**src/rtl/send_arbiter_pkg.sv**
```systemverilog
// send_arbiter_pkg: shared state encoding and framing constants for the send arbiter
// Contents: state_t (IDLE/COPY/COMMIT/REJECT), default max payload, frame overhead bytes
package send_arbiter_pkg;
   typedef enum logic [1:0] {
      IDLE   = 2'd0,
      COPY   = 2'd1,
      COMMIT = 2'd2,
      REJECT = 2'd3
   } state_t;
   localparam int MAX_PAYLOAD_DEF = 58;
   localparam int FRAME_OVERHEAD  = 5;
endpackage

```
**src/rtl/send_arbiter_rr.sv**
```systemverilog
// rr_arbiter: combinational round-robin pick, searching upward from last+1 with wrap
// Ports: req (request vector), last (previously granted index),
//        win (one-hot winner, zero when no request), idx (winner index)
module rr_arbiter #(
   parameter int NREQ = 4,
   parameter int IW   = $clog2(NREQ)
) (
   input  logic [NREQ-1:0] req,
   input  logic [IW-1:0]   last,
   output logic [NREQ-1:0] win,
   output logic [IW-1:0]   idx
);
   localparam logic [IW:0] N = (IW+1)'(NREQ);
   logic found;
   // Walk from the lowest-priority slot (last itself) to the highest (last+1),
   // so the nearest requester overwrites any farther one.
   always_comb begin
      logic [IW:0] s;
      s     = '0;
      idx   = '0;
      found = 1'b0;
      for (int k = NREQ; k >= 1; k--) begin
         s = {1'b0, last} + (IW+1)'(k);
         s = (s >= N) ? s - N : s;
         if (req[s[IW-1:0]]) begin
            idx   = s[IW-1:0];
            found = 1'b1;
         end
      end
      win = found ? (NREQ'(1) << idx) : '0;
   end
endmodule

```
**src/rtl/send_arbiter.sv**
```systemverilog
// send_arbiter: round-robin sharing of the framer send ring + length FIFO among NREQ producers
// Ports: req/req_len/req_data (producer side), gnt/req_rd/done/reject (per-producer strobes),
//        send_ring_* (payload bytes), send_fifo_* (length commit), error/clr (sticky reject flag)
module send_arbiter
   import send_arbiter_pkg::*;
#(
   parameter int NREQ        = 4,
   parameter int LEN_BITS    = 6,
   parameter int MAX_PAYLOAD = MAX_PAYLOAD_DEF
) (
   input  logic                     clk,
   input  logic                     rst_n,
   input  logic [NREQ-1:0]          req,
   input  logic [NREQ*LEN_BITS-1:0] req_len,
   input  logic [NREQ*8-1:0]        req_data,
   output logic [NREQ-1:0]          gnt,
   output logic [NREQ-1:0]          req_rd,
   output logic [NREQ-1:0]          done,
   output logic [NREQ-1:0]          reject,
   output logic                     send_fifo_wr_en,
   output logic [LEN_BITS-1:0]      send_fifo_data,
   input  logic                     send_fifo_full,
   output logic [7:0]               send_ring_data,
   output logic                     send_ring_wr_en,
   input  logic                     send_ring_full,
   output logic                     error,
   input  logic                     clr
);
   localparam int IW = $clog2(NREQ);
   localparam logic [LEN_BITS-1:0] MAXP = LEN_BITS'(MAX_PAYLOAD);
   state_t state, state_n;
   logic [IW-1:0]       idx, rr, w_idx;
   logic [LEN_BITS-1:0] len, cnt, w_len;
   logic [NREQ-1:0]     w_win, sel;
   logic                arb, wr;
   rr_arbiter #(.NREQ(NREQ), .IW(IW)) u_rr (
      .req  (req),
      .last (rr),
      .win  (w_win),
      .idx  (w_idx)
   );
   assign w_len = req_len[w_idx*LEN_BITS +: LEN_BITS];
   assign sel   = NREQ'(1) << idx;
   // FIFO space is checked at arbitration: we are its only writer, so the later commit cannot overflow.
   assign arb   = state == IDLE && |w_win && !send_fifo_full;
   assign wr    = state == COPY && !send_ring_full;
   always_comb begin
      state_n         = state;
      gnt             = state != IDLE ? sel : '0;
      req_rd          = wr ? sel : '0;
      send_ring_wr_en = wr;
      send_ring_data  = state == COPY ? req_data[idx*8 +: 8] : 8'h00;
      send_fifo_wr_en = state == COMMIT;
      send_fifo_data  = state == COMMIT ? len : '0;
      done            = state == COMMIT ? sel : '0;
      reject          = state == REJECT ? sel : '0;
      case (state)
         IDLE:    state_n = !arb ? IDLE : w_len > MAXP ? REJECT : w_len == '0 ? COMMIT : COPY;
         COPY:    state_n = (wr && cnt == LEN_BITS'(1)) ? COMMIT : COPY;
         default: state_n = IDLE;
      endcase
   end
   always_ff @(posedge clk or negedge rst_n) begin
      if (!rst_n) begin
         state <= IDLE;
         idx   <= '0;
         rr    <= IW'(NREQ-1);
         len   <= '0;
         cnt   <= '0;
         error <= 1'b0;
      end else begin
         state <= state_n;
         if (arb) begin
            idx <= w_idx;
            rr  <= w_idx;
            len <= w_len;
            cnt <= w_len;
         end else if (wr) begin
            cnt <= cnt - LEN_BITS'(1);
         end
         // A reject in the same cycle as clr keeps the flag set.
         error <= state == REJECT ? 1'b1 : clr ? 1'b0 : error;
      end
   end
endmodule

```
**config.mk**
```make
export PLATFORM = ihp-sg13g2
export DESIGN_NAME = send_arbiter
export DESIGN_NICKNAME = d
export VERILOG_FILES = /design/src/rtl/send_arbiter_pkg.sv /design/src/rtl/send_arbiter_rr.sv /design/src/rtl/send_arbiter.sv
export SDC_FILE = /design/constraint.sdc
export NUM_CORES = 1
export LEC_CHECK = 0
export BUFFER_PORTS_ARGS = -buffer_cell sg13g2_buf_2
export CAP_MARGIN = 20
export CORE_MARGIN = 20
export CORE_UTILIZATION = 30
export DETAILED_ROUTE_END_ITERATION = 8
export PLACE_DENSITY_LB_ADDON = 0.3
export REMOVE_ABC_BUFFERS = 1
export SYNTH_ARGS = -nofsm -noshare
export SYNTH_HDL_FRONTEND = slang
export SYNTH_SLANG_ARGS = --single-unit
export TNS_END_PERCENT = 100
```
**constraint.sdc**
```tcl
create_clock -name clk -period 3 [get_ports clk]
set_input_delay 0.3 -clock clk [delete_from_list [all_inputs] [get_ports clk]]
set_output_delay 0.3 -clock clk [all_outputs]
set_load 0.05 [all_outputs]
```
**ihp-sg13g2_excerpts/config.mk**
```make
# Excerpt of ihp-sg13g2/config.mk
# A value set with ?= is a default, which the design's own settings replace.
export DONT_USE_CELLS += \
sg13g2_lgcp_1 \
sg13g2_sighold \
sg13g2_slgcp_1 \
sg13g2_dfrbp_2
export CORE_MARGIN ?= 17.5
export PLACE_DENSITY ?= 0.65
export MIN_ROUTING_LAYER    ?= Metal2
export MAX_ROUTING_LAYER    ?= Metal5
```
**ihp-sg13g2_excerpts/tech.lef**
```lef
# Excerpt of ihp-sg13g2/lef/sg13g2_tech.lef
LAYER Metal1
  TYPE ROUTING ;
  DIRECTION HORIZONTAL ;
  PITCH 0.42 ;
  WIDTH 0.16 ;
END Metal1
LAYER Metal2
  TYPE ROUTING ;
  DIRECTION VERTICAL ;
  PITCH 0.48 ;
  WIDTH 0.20 ;
END Metal2
LAYER Metal3
  TYPE ROUTING ;
  DIRECTION HORIZONTAL ;
  PITCH 0.42 ;
  WIDTH 0.20 ;
END Metal3
LAYER Metal4
  TYPE ROUTING ;
  DIRECTION VERTICAL ;
  PITCH 0.48 ;
  WIDTH 0.20 ;
END Metal4
LAYER Metal5
  TYPE ROUTING ;
  DIRECTION HORIZONTAL ;
  PITCH 0.42 ;
  WIDTH 0.20 ;
END Metal5
# Excerpt of ihp-sg13g2/lef/sg13g2_stdcell.lef
SITE CoreSite
  CLASS CORE ;
  SIZE 0.48 BY 3.78 ;
END CoreSite
```
**ihp-sg13g2_excerpts/setRC.tcl**
```tcl
# Excerpt of ihp-sg13g2/setRC.tcl
# Resistance in kohm and capacitance in pF, per um of wire. Final timing uses extracted values instead.
set_layer_rc -layer Metal2 -resistance 2.53519E-03 -capacitance 1.69121E-04
set_layer_rc -layer Metal3 -resistance 1.54329E-03 -capacitance 1.82832E-04
set_layer_rc -layer Metal4 -resistance 6.31424E-04 -capacitance 1.66454E-04
set_layer_rc -layer Metal5 -resistance 6.84051E-04 -capacitance 8.57431E-05
set_wire_rc -signal -resistance 2.07259E-03 -capacitance 1.73072E-04
set_wire_rc -clock -resistance 2.48603E-03 -capacitance 1.44812E-04
```
**ihp-sg13g2_excerpts/cells.lib**
```liberty
/* Parts of the Liberty data used for synthesis and timing (excerpt, values as in the source).
   Cells: for some kinds of gate, the type with the most instances after synthesis of run 1. Some
   cells of the worst setup path after layout of run 1 are included. Delay tables are given for some
   arcs of that path, cut to the rows and columns near its slews and loads. Where several tables fit
   an arc's edges, the slowest sets its delay; tables that set no delay on this path are left out.
   Further tables are examples, with their first few index points only. Other cells, attributes and
   tables are omitted. */
/* ihp-sg13g2/lib/sg13g2_stdcell_typ_1p20V_25C.lib */
library (sg13g2_stdcell_typ_1p20V_25C) {
  delay_model : table_lookup;
  capacitive_load_unit (1,pf);
  leakage_power_unit : "1pW";
  time_unit : "1ns";
  voltage_unit : "1V";
  nom_temperature : 25;
  nom_voltage : 1.2;
  operating_conditions (sg13g2_stdcell_typ_1p20V_25C) {
    process : 1;
    temperature : 25;
    voltage : 1.2;
  }
  lu_table_template (TIMING_DELAY_7x7ds1) {
    variable_1 : input_net_transition;
    variable_2 : total_output_net_capacitance;
  }
  power_lut_template (passive_POWER_7x1ds1) {
    variable_1 : input_transition_time;
  }
  cell (sg13g2_a21o_1) {
    area : 12.7008;
    pin (X) {
      direction : "output";
      function : "((A1*A2)+B1)";
      timing () {
        related_pin : "A1";
        timing_sense : positive_unate;
        timing_type : combinational;
        when : "!B1";
        cell_rise (TIMING_DELAY_7x7ds1) {
          index_1 ("0.0186, 0.0966");
          index_2 ("0.001, 0.0234");
          values ( \
            "0.0807687, 0.15146", \
            "0.116643, 0.187459" \
          );
        }
      }
    }
    pin (A1) {
      direction : "input";
      capacitance : 0.00271758;
    }
    pin (A2) {
      direction : "input";
      capacitance : 0.00280734;
    }
    pin (B1) {
      direction : "input";
      capacitance : 0.00263163;
    }
  }
  cell (sg13g2_dfrbpq_1) {
    area : 48.9888;
    cell_leakage_power : 510.516;
    pin (Q) {
      direction : "output";
      function : "IQ";
      timing () {
        related_pin : "CLK";
        timing_sense : non_unate;
        timing_type : rising_edge;
        cell_fall (TIMING_DELAY_7x7ds1) {
          index_1 ("0.0186, 0.0966");
          index_2 ("0.001, 0.0234, 0.039");
          values ( \
            "0.154285, 0.209118, 0.243731", \
            "0.191894, 0.246853, 0.281603" \
          );
        }
      }
    }
    pin (CLK) {
      direction : "input";
      capacitance : 0.00276968;
      internal_power () {
        rise_power (passive_POWER_7x1ds1) {
          index_1 ("0.0186, 0.0966");
          values ( \
            "0.0110468, 0.0106605" \
          );
        }
      }
    }
    pin (D) {
      direction : "input";
      capacitance : 0.00141962;
    }
    pin (RESET_B) {
      direction : "input";
      capacitance : 0.00508666;
    }
    ff (IQ,IQN) {
      clear : "RESET_B'";
      clocked_on : "CLK";
      next_state : "D";
    }
  }
  cell (sg13g2_mux4_1) {
    area : 38.1024;
    cell_leakage_power : 464.975;
    pin (X) {
      direction : "output";
      function : "(A0*(!S0*!S1))+(A1*(S0*!S1))+(A2*(!S0*S1))+(A3*(S0*S1))";
      timing () {
        related_pin : "S0";
        timing_sense : positive_unate;
        timing_type : combinational;
        when : "(!A2 * A3 * S1)";
        cell_fall (TIMING_DELAY_7x7ds1) {
          index_1 ("0.174, 0.3294, 0.6408");
          index_2 ("0.001, 0.0234");
          values ( \
            "0.209312, 0.291555", \
            "0.252078, 0.337926", \
            "0.313724, 0.406915" \
          );
        }
      }
    }
    pin (A0) {
      direction : "input";
      capacitance : 0.0027824;
    }
    pin (A1) {
      direction : "input";
      capacitance : 0.00275974;
    }
    pin (A2) {
      direction : "input";
      capacitance : 0.00278105;
    }
    pin (A3) {
      direction : "input";
      capacitance : 0.00284281;
    }
    pin (S0) {
      direction : "input";
      capacitance : 0.00824878;
    }
    pin (S1) {
      direction : "input";
      capacitance : 0.00501805;
    }
  }
  cell (sg13g2_nand2_1) {
    area : 7.2576;
    cell_leakage_power : 81.2456;
    pin (Y) {
      direction : "output";
      function : "!(A*B)";
    }
    pin (A) {
      direction : "input";
      capacitance : 0.00288593;
    }
    pin (B) {
      direction : "input";
      capacitance : 0.00297812;
    }
  }
  cell (sg13g2_nand3_1) {
    area : 9.072;
    pin (Y) {
      direction : "output";
      function : "!(A*B*C)";
      timing () {
        related_pin : "C";
        timing_sense : negative_unate;
        timing_type : combinational;
        cell_fall (TIMING_DELAY_7x7ds1) {
          index_1 ("0.0186, 0.0966");
          index_2 ("0.0234, 0.039, 0.0648");
          values ( \
            "0.192513, 0.285443, 0.439264", \
            "0.223763, 0.317191, 0.471129" \
          );
        }
      }
    }
    pin (A) {
      direction : "input";
      capacitance : 0.00287977;
    }
    pin (B) {
      direction : "input";
      capacitance : 0.00300949;
    }
    pin (C) {
      direction : "input";
      capacitance : 0.00297917;
    }
  }
  cell (sg13g2_nand3b_1) {
    area : 12.7008;
    pin (Y) {
      direction : "output";
      function : "!(!A_N*B*C)";
      timing () {
        related_pin : "A_N";
        timing_sense : positive_unate;
        timing_type : combinational;
        cell_fall (TIMING_DELAY_7x7ds1) {
          index_1 ("0.0966, 0.174");
          index_2 ("0.001, 0.0234, 0.039");
          values ( \
            "0.107709, 0.245637, 0.339225", \
            "0.127132, 0.265134, 0.35891" \
          );
        }
      }
    }
    pin (A_N) {
      direction : "input";
      capacitance : 0.00222256;
    }
    pin (B) {
      direction : "input";
      capacitance : 0.00297309;
    }
    pin (C) {
      direction : "input";
      capacitance : 0.00298984;
    }
  }
  cell (sg13g2_nor2_1) {
    area : 7.2576;
    cell_leakage_power : 82.9235;
    pin (Y) {
      direction : "output";
      function : "!(A+B)";
    }
    pin (A) {
      direction : "input";
      capacitance : 0.00304068;
    }
    pin (B) {
      direction : "input";
      capacitance : 0.00291906;
    }
  }
  cell (sg13g2_nor3_2) {
    area : 16.3296;
    pin (Y) {
      direction : "output";
      function : "!(A+B+C)";
      timing () {
        related_pin : "C";
        timing_sense : negative_unate;
        timing_type : combinational;
        cell_rise (TIMING_DELAY_7x7ds1) {
          index_1 ("0.0186, 0.0966");
          index_2 ("0.001, 0.0468");
          values ( \
            "0.0462979, 0.253526", \
            "0.0695274, 0.282839" \
          );
        }
      }
    }
    pin (A) {
      direction : "input";
      capacitance : 0.00575969;
    }
    pin (B) {
      direction : "input";
      capacitance : 0.0057518;
    }
    pin (C) {
      direction : "input";
      capacitance : 0.00557185;
    }
  }
  cell (sg13g2_o21ai_1) {
    area : 9.072;
    cell_leakage_power : 126.64;
    pin (Y) {
      direction : "output";
      function : "!((A1+A2)*B1)";
    }
    pin (A1) {
      direction : "input";
      capacitance : 0.00337155;
    }
    pin (A2) {
      direction : "input";
      capacitance : 0.0033406;
    }
    pin (B1) {
      direction : "input";
      capacitance : 0.00320963;
    }
  }
  cell (sg13g2_or4_1) {
    area : 14.5152;
    pin (X) {
      direction : "output";
      function : "(A+B+C+D)";
      timing () {
        related_pin : "B";
        timing_sense : positive_unate;
        timing_type : combinational;
        cell_fall (TIMING_DELAY_7x7ds1) {
          index_1 ("0.0186, 0.0966");
          index_2 ("0.001, 0.0234");
          values ( \
            "0.181325, 0.268258", \
            "0.207851, 0.294941" \
          );
        }
      }
    }
    pin (A) {
      direction : "input";
      capacitance : 0.00258785;
    }
    pin (B) {
      direction : "input";
      capacitance : 0.00249715;
    }
    pin (C) {
      direction : "input";
      capacitance : 0.00246439;
    }
    pin (D) {
      direction : "input";
      capacitance : 0.00238229;
    }
  }
}
```
Use of the excerpt's cells after synthesis of run 1
{"cell_type": "nor2_1", "n": 20, "total_area_um2": 145.2}
{"cell_type": "dfrbpq_1", "n": 19, "total_area_um2": 930.8}
{"cell_type": "o21ai_1", "n": 18, "total_area_um2": 163.3}
{"cell_type": "mux4_1", "n": 14, "total_area_um2": 533.4}
{"cell_type": "nand2_1", "n": 13, "total_area_um2": 94.3}
{"cell_type": "nand3b_1", "n": 3, "total_area_um2": 38.1}
{"cell_type": "or4_1", "n": 2, "total_area_um2": 29.0}
{"cell_type": "a21o_1", "n": 2, "total_area_um2": 25.4}
{"cell_type": "nand3_1", "n": 2, "total_area_um2": 18.1}
{"cell_type": "nor3_2", "n": 1, "total_area_um2": 16.3}
{"cell_type": "types not in the excerpt (17)", "n": 61, "total_area_um2": 560.6}
{"cell_type": "total", "n": 155, "total_area_um2": 2554.6}

Slew, load and delay along the final worst setup path of run 1
Loads are pin plus wire capacitance. Wire resistance can move a delay away from a plain table lookup.
{"block": "layout_launch", "kind": "flip-flop to flip-flop", "launch_clk_at_ns": 0.1900}
{"cell_type": "dfrbpq_1", "pins": "CLK->Q", "edge_in_out": "rise->fall", "input_wire_delay_ns": 0.0000, "input_transition_ns": 0.0392, "fanout": 7, "load_cap_pF": 0.0313, "cell_delay_ns": 0.2363}
{"cell_type": "nand3b_1", "pins": "A_N->Y", "edge_in_out": "fall->fall", "input_wire_delay_ns": 0.0005, "input_transition_ns": 0.1015, "fanout": 1, "load_cap_pF": 0.0042, "cell_delay_ns": 0.1284}
{"cell_type": "nand3_1", "pins": "B->Y", "edge_in_out": "fall->rise", "input_wire_delay_ns": 0.0000, "input_transition_ns": 0.0651, "fanout": 1, "load_cap_pF": 0.0036, "cell_delay_ns": 0.0544}
{"cell_type": "nand3_1", "pins": "C->Y", "edge_in_out": "rise->fall", "input_wire_delay_ns": 0.0000, "input_transition_ns": 0.0401, "fanout": 8, "load_cap_pF": 0.0545, "cell_delay_ns": 0.3866}
{"cell_type": "mux4_1", "pins": "S0->X", "edge_in_out": "fall->fall", "input_wire_delay_ns": 0.0006, "input_transition_ns": 0.4575, "fanout": 3, "load_cap_pF": 0.0125, "cell_delay_ns": 0.3229}
{"cell_type": "or4_1", "pins": "B->X", "edge_in_out": "fall->fall", "input_wire_delay_ns": 0.0001, "input_transition_ns": 0.0748, "fanout": 1, "load_cap_pF": 0.0068, "cell_delay_ns": 0.2229}
{"cell_type": "nor3_2", "pins": "C->Y", "edge_in_out": "fall->rise", "input_wire_delay_ns": 0.0001, "input_transition_ns": 0.0523, "fanout": 2, "load_cap_pF": 0.0078, "cell_delay_ns": 0.0874}
{"cell_type": "a21o_1", "pins": "A1->X", "edge_in_out": "rise->rise", "input_wire_delay_ns": 0.0000, "input_transition_ns": 0.0886, "fanout": 1, "load_cap_pF": 0.0020, "cell_delay_ns": 0.1162}
{"block": "layout_capture", "arrival_ns": 1.7464, "t_required_ns": 3.0749, "setup_slack_ns": 1.3285}

==> impl_metrics.yaml, run 1 <==
outcome:
  outcome: "completed"
floorplanning:
  taps: 0
  num_rows: 23
  core_sq_mm: 0.007971
  dieHeight_um: 132.3
  initial_core_util_pct: 32.05
  io_pins: 98
  die_area_sq_mm: 0.01750
  die_w_um: 132.3
worst_hold_path:
  hold_path_end: "error"
  holdCritPathClass: "in -> reg"
  hold_depth: 2
  hp-start: "clr"
logic_synthesis:
  yosys-top-cells-area: "dfrbpq_1 36%, mux4_1 21%, o21ai_1 6.4%"
  netlist_instances: 155
  yosys.area.top_type: "dfrbpq_1"
  ys_types: 27
  synth_commonest_cells: "20 x nor2_1, 19 x dfrbpq_1, 18 x o21ai_1"
  yosysMostFrequentCell: "nor2_1"
  seq_area_frac_synth_pct: 36.44
  synth_top_flop_cell: "dfrbpq_1"
  synth-seq-cells: 19
  syn_avg_cell_area_sq_um: 16.48
  yosysWarnings: 1
  synth_top_area_share_pct: 36.44
  syn_area_sq_mm: 0.002555
run:
  drv_cap: 0
critical_path:
  r2r-end: "state[1]"
  crit_cells: 7
  timing.critical_path.slowest_stage_cell: "nand3_1"
  cpMostUsedCell: "nand3_1"
  cp_max_fo: 8
  crit_path_start_kind: "flip-flop"
  slowest_delay_ps: 390
  path_class: "reg -> reg"
  worst-path-buf-inv: 0
  regToRegSetupSlack_ps: 1330
  r2r_start: "rr[1]"
  arrival_ps: 1750
  end_kind: "flip-flop"
  cp_cell_sequence: "nand3b_1 > nand3_1 > nand3_1 > mux4_1 > or4_1 > nor3_2 > a21o_1"
  cp_top_family: "simple AND/OR/NAND/NOR gates"
  r2r_cells: 7
  critPathRequiredTime_ps: 3070
cts:
  clkLatencyLatePin_ps: 190
  cts_tree: "built"
  cts_buffers: 5
  ctsResizeCount: 0
  cts-htree-levels: 2
  cts_root_buf: "buf_4"
  clock_sinks: 19
  cts_buffer_depth: 2
  clkSlewWorstSetupHoldPaths_ps: 40
  cts.hold.buffers_added: 0
  post_cts.repair.setup_buffers: 0
timing:
  drv_fanout: 0
  fin_crit_ps: 1672
  setup_viol: 0
  fin_tns_setup_ps: 0
  drv_slew: 0
  worst_slew_pin_slew_ps: 551.7
  hold_viol: 0
  holdWs_ps: 256.6
  fin_crit_sh_pct: 55.72
  fin_skew_ps: 2.365
  worst_slack_ps: 1328
  maxSlewHeadroom_pct: 78.00
  fmax_mhz: 598.3
  rsz0062_at_grt: "false"
detailed_routing:
  via_count: 1449
  firstDrtPassIters: 4
  drtIter0Drc: 61
  ant_nets: 0
  routedWlPerCell_um: 28.38
  drc_errors: 0
  viasPerCell: 5.595
  routed_wl_mm: 7.351
global_route:
  grt_remaining_overflow: 0
  grt_usage_pct: 5.672
  grt_pass1_wl_mm: 10.61
  grt_max_degree: 9
  antenna_found_initial: 0
  grt_pass1_vias: 1530
finish:
  syn2layout_area_growth_pct: 37.43
  fin_nets: 325
  antenna_cells: 0
  drive_gt1_share_pct: 40.15
  stdcell_area_sq_mm: 0.003511
  stdcell_count: 259
  nFillCells: 513
pwr:
  leakagePower_nw: 295.9
  p_per_area_mw_per_mm2: 424.0
  ir_worst_vdd_mv: 1.874
place:
  port_buffers: 97
  place_inst: 253
  gp_congestion: 0.6267
  placed_area_sq_mm: 0.003433
  hpwl_mm: 6.331
  pre_cts_ws_ps: 1226
worst max-delay path by stage:
stage / from / end / slack (ps)
after detailed placement: req[3] / state[1] / 1230
after floorplan: req[2] / state[1] / 1020
after global placement: req[3] / state[1] / 1260
final: rr[1] / state[1] / 1330
after CTS: rr[1] / state[1] / 1320
after global routing: rr[1] / state[1] / 1230
kinds of logic (layout without fill, tap and decap cells):
family / count (synthesis) / after routing / share of synthesized area (%)
buf+inv: 21 / 125 / 5.540
flops: 19 / 19 / 36.44
simple gates: 70 / 70 / 24.01
xor+xnor: 5 / 5 / 2.841
mux: 16 / 16 / 22.30
compound gates: 24 / 24 / 8.876
layout make-up:
class	instances	area [sq um]	share of cell area [%]
multi-input cells	115	1482	42.22
flip-flops and latches	19	930.8	26.51
inverters	11	59.88	1.705
repair buffers	108	959.8	27.34
clock inverters	1	5.443	0.1550
clock buffers	5	72.58	2.067
placed cells by master, fill, tap and decap left out:
cell type and count:
buf_2 97, nor2_1 20, dfrbpq_1 19, o21ai_1 18, mux4_1 14, nand2_1 13, inv_1 12, buf_1 11
and2_1 8, nor3_1 7, buf_4 5, nand2b_1 4, nor2b_1 4, xnor2_1 4, nand3b_1 3, a21oi_1 3
or2_1 2, nand3_1 2, mux2_1 2, or4_1 2, nor4_1 2, a21o_1 2, nor2b_2 1, a22oi_1 1
nor3_2 1, nand4_1 1, xor2_1 1
per-stage QoR:
stage	utilization [%]	power, mW
final	44.05	1.489
after global routing	44.05	1.565
after CTS	44.05	1.496
after detailed placement	43.07	1.373
after global placement	43.07	1.366
after floorplan	-	1.162
sequential cells by signal, indices dropped and copies added (netlist names):
name / count
error: 1
state: 2
len: 6
rr: 2
idx: 2
cnt: 6
power breakdown:
group / switching, mW / internal, mW / total (mW)
Clock: 0.0562 / 0.0621 / 0.119
Sequential: 0.0640 / 0.501 / 0.565
Combinational: 0.441 / 0.363 / 0.805
Total: 0.562 / 0.927 / 1.49
per-layer routing:
layer   track usage [%]  wire (um)  vias up
Metal5                0          0        -
Metal4                0         83        0
Metal3            9.266       3426       14
Metal2            13.99       3842      658
Metal1                -          -      777
(Power assumes the default switching activity.)
==> run 2, diff against run 1 <==
- clock period: 3 -> 1.4 ns (I/O delays scaled with it)
==> run 2 against run 1 <==
  * Cell count grew 3.5%
  * Critical path depth increased by 1
  * Non-clock buffer count up 9
  * Clock power rose by 110%
  * Worst hold slack got worse by 150 ps
  * Combinational power is 120% higher
  * Setup slack got worse by 1300 ps
  * First-iteration DRC count rose by 4.9%
  * Power increased by 120%
  * Sequential power grew 110%
==> impl_metrics.yaml, run 2 (synthesis results as in run 1) <==
outcome:
  outcome: "completed"
timing:
  fmax_mhz: 744.7
  worst_slew_pin_slew_ps: 231.4
  fin_crit_sh_pct: 95.92
  drv_slew: 0
  fin_crit_ps: 1343
  rsz0062_at_grt: "true"
  maxSlewHeadroom_pct: 90.77
  setup_viol: 0
  drv_fanout: 0
  fin_skew_ps: 6.588
  hold_viol: 0
global_route:
  use_metal3_pct: 9.468
  grt_usage_pct: 5.428
  grt_remaining_overflow: 0
  use_metal2_pct: 12.59
  top_usage_layer: "Metal2"
  grt_pass1_wl_mm: 10.47
  grt_max_degree: 9
  grt_pass1_vias: 1558
  grt.metal4_usage_pct: 0
  antenna_found_initial: 0
floorplanning:
  initial_core_util_pct: 32.05
  io_pins: 98
  num_rows: 23
  core_sq_mm: 0.007971
  die_w_um: 132.3
  dieHeight_um: 132.3
  taps: 0
  die_area_sq_mm: 0.01750
cts:
  clkLatencyLatePin_ps: 180
  cts.hold.buffers_added: 0
  cts_tree: "built"
  cts_root_buf: "buf_4"
  cts_buffer_depth: 2
  clock_sinks: 19
  cts-htree-levels: 2
  cts_buffers: 5
  clkSlewWorstSetupHoldPaths_ps: 40
place:
  port_buffers: 97
  hpwl_mm: 6.213
  placed_area_sq_mm: 0.003504
  gp_congestion: 0.6176
  place_inst: 258
detailed_routing:
  viasPerCell: 5.317
  drtIter0Drc: 64
  dr_wl_metal4_um: 33
  wl_metal3_mm: 3.481
  routed_wl_mm: 7.189
  ant_nets: 0
  via_count: 1425
  routedWlPerCell_um: 26.82
  firstDrtPassIters: 4
  drt-metal2-wl_mm: 3.674
  drc_errors: 0
critical_path:
  cp_max_fo: 7
  end_kind: "flip-flop"
  crit_path_start_kind: "flip-flop"
  worst-path-buf-inv: 1
  cp_cell_sequence: "nand2b_1 > nand3_1 > nand3_1 > buf_8 > mux4_1 > or4_1 > nor3_2 > a21o_1"
  cpMostUsedCell: "nand3_1"
  cp_top_family: "simple AND/OR/NAND/NOR gates"
  path_class: "reg -> reg"
  arrival_ps: 1420
  critPathRequiredTime_ps: 1470
  slowest_delay_ps: 230
  timing.critical_path.slowest_stage_cell: "mux4_1"
pwr:
  leakagePower_nw: 293.3
  p_per_area_mw_per_mm2: 900.6
  ir_worst_vdd_mv: 8.446
finish:
  syn2layout_area_growth_pct: 41.76
  reg_top3: "cnt x6, len x6"
  fin_nets: 334
  stdcell_area_sq_mm: 0.003622
  final_cell_mix: "99 x buf_2, 20 x nor2_1, 18 x o21ai_1, 17 x dfrbpq_1"
  drive_gt1_share_pct: 41.79
  mostFrequentLayoutCell: "buf_2"
  antenna_cells: 0
  stdcell_count: 268
worst_hold_path:
  holdCritPathClass: "in -> reg"
run:
  drv_cap: 0
[run 2: cell count changes in the layout (fill, tap and decap cells not counted), sizes merged]
| cell | previous run | this run |
|---|---|---|
| buf | 113 | 122 |
[run 2: final timing paths]
kind                       startpoint       end  slack (ps)  depth (start not counted)
min in group asynchronous       rst_n    cnt[5]         180                          1
max in group asynchronous       rst_n    idx[0]         930                          2
min                               clr     error         110                          2
max reg2reg                     rr[0]  state[1]          60                          8
min reg2reg                     error     error         300                          2
max                             rr[0]  state[1]          60                          8
[run 2: report_power, final]
part | switching (mW) | internal [mW]
clock network | 0.117 | 0.133
logic | 0.974 | 0.839
registers | 0.118 | 1.08
total | 1.21 | 2.05
[run 2: per-layer routing]
layer,vias up,part of all wire (%)
Metal5,-,0
Metal3,8,48
Metal1,801,-
Metal2,616,51
Metal4,0,0.46
[run 2: through the flow]
| stage | setup TNS (ps) | power [mW] | hold WS (ps) | setup slack (ps) | utilization, % |
|---|---|---|---|---|---|
| global placement | 0 | 2.973 | 283.3 | 59.26 | 43.96 |
| global route | -19.08 | 3.426 | 101.2 | -19.08 | 45.44 |
| floorplan | -4067 | 2.489 | 221.8 | -426.3 | - |
| CTS | 0 | 3.240 | 109.3 | 8.382 | 44.94 |
| detailed placement | 0 | 2.987 | 291.0 | 26.28 | 43.96 |
| finish | 0 | 3.261 | 110.2 | 57.12 | 45.44 |
[run 2: layout make-up]
class | instances | area (sq um)
clock buffers | 5 | 72.58
fillers | 493 | 4349
flip-flops and latches | 19 | 934.4
repair buffers | 117 | 1067
clock inverters | 1 | 5.443
multi-input cells | 115 | 1482
inverters | 11 | 59.88
[run 2: repair_timing]
action	CTS	global route
setup endpoints to repair	0	2
setup buffers	0	4
gates resized for setup	0	2
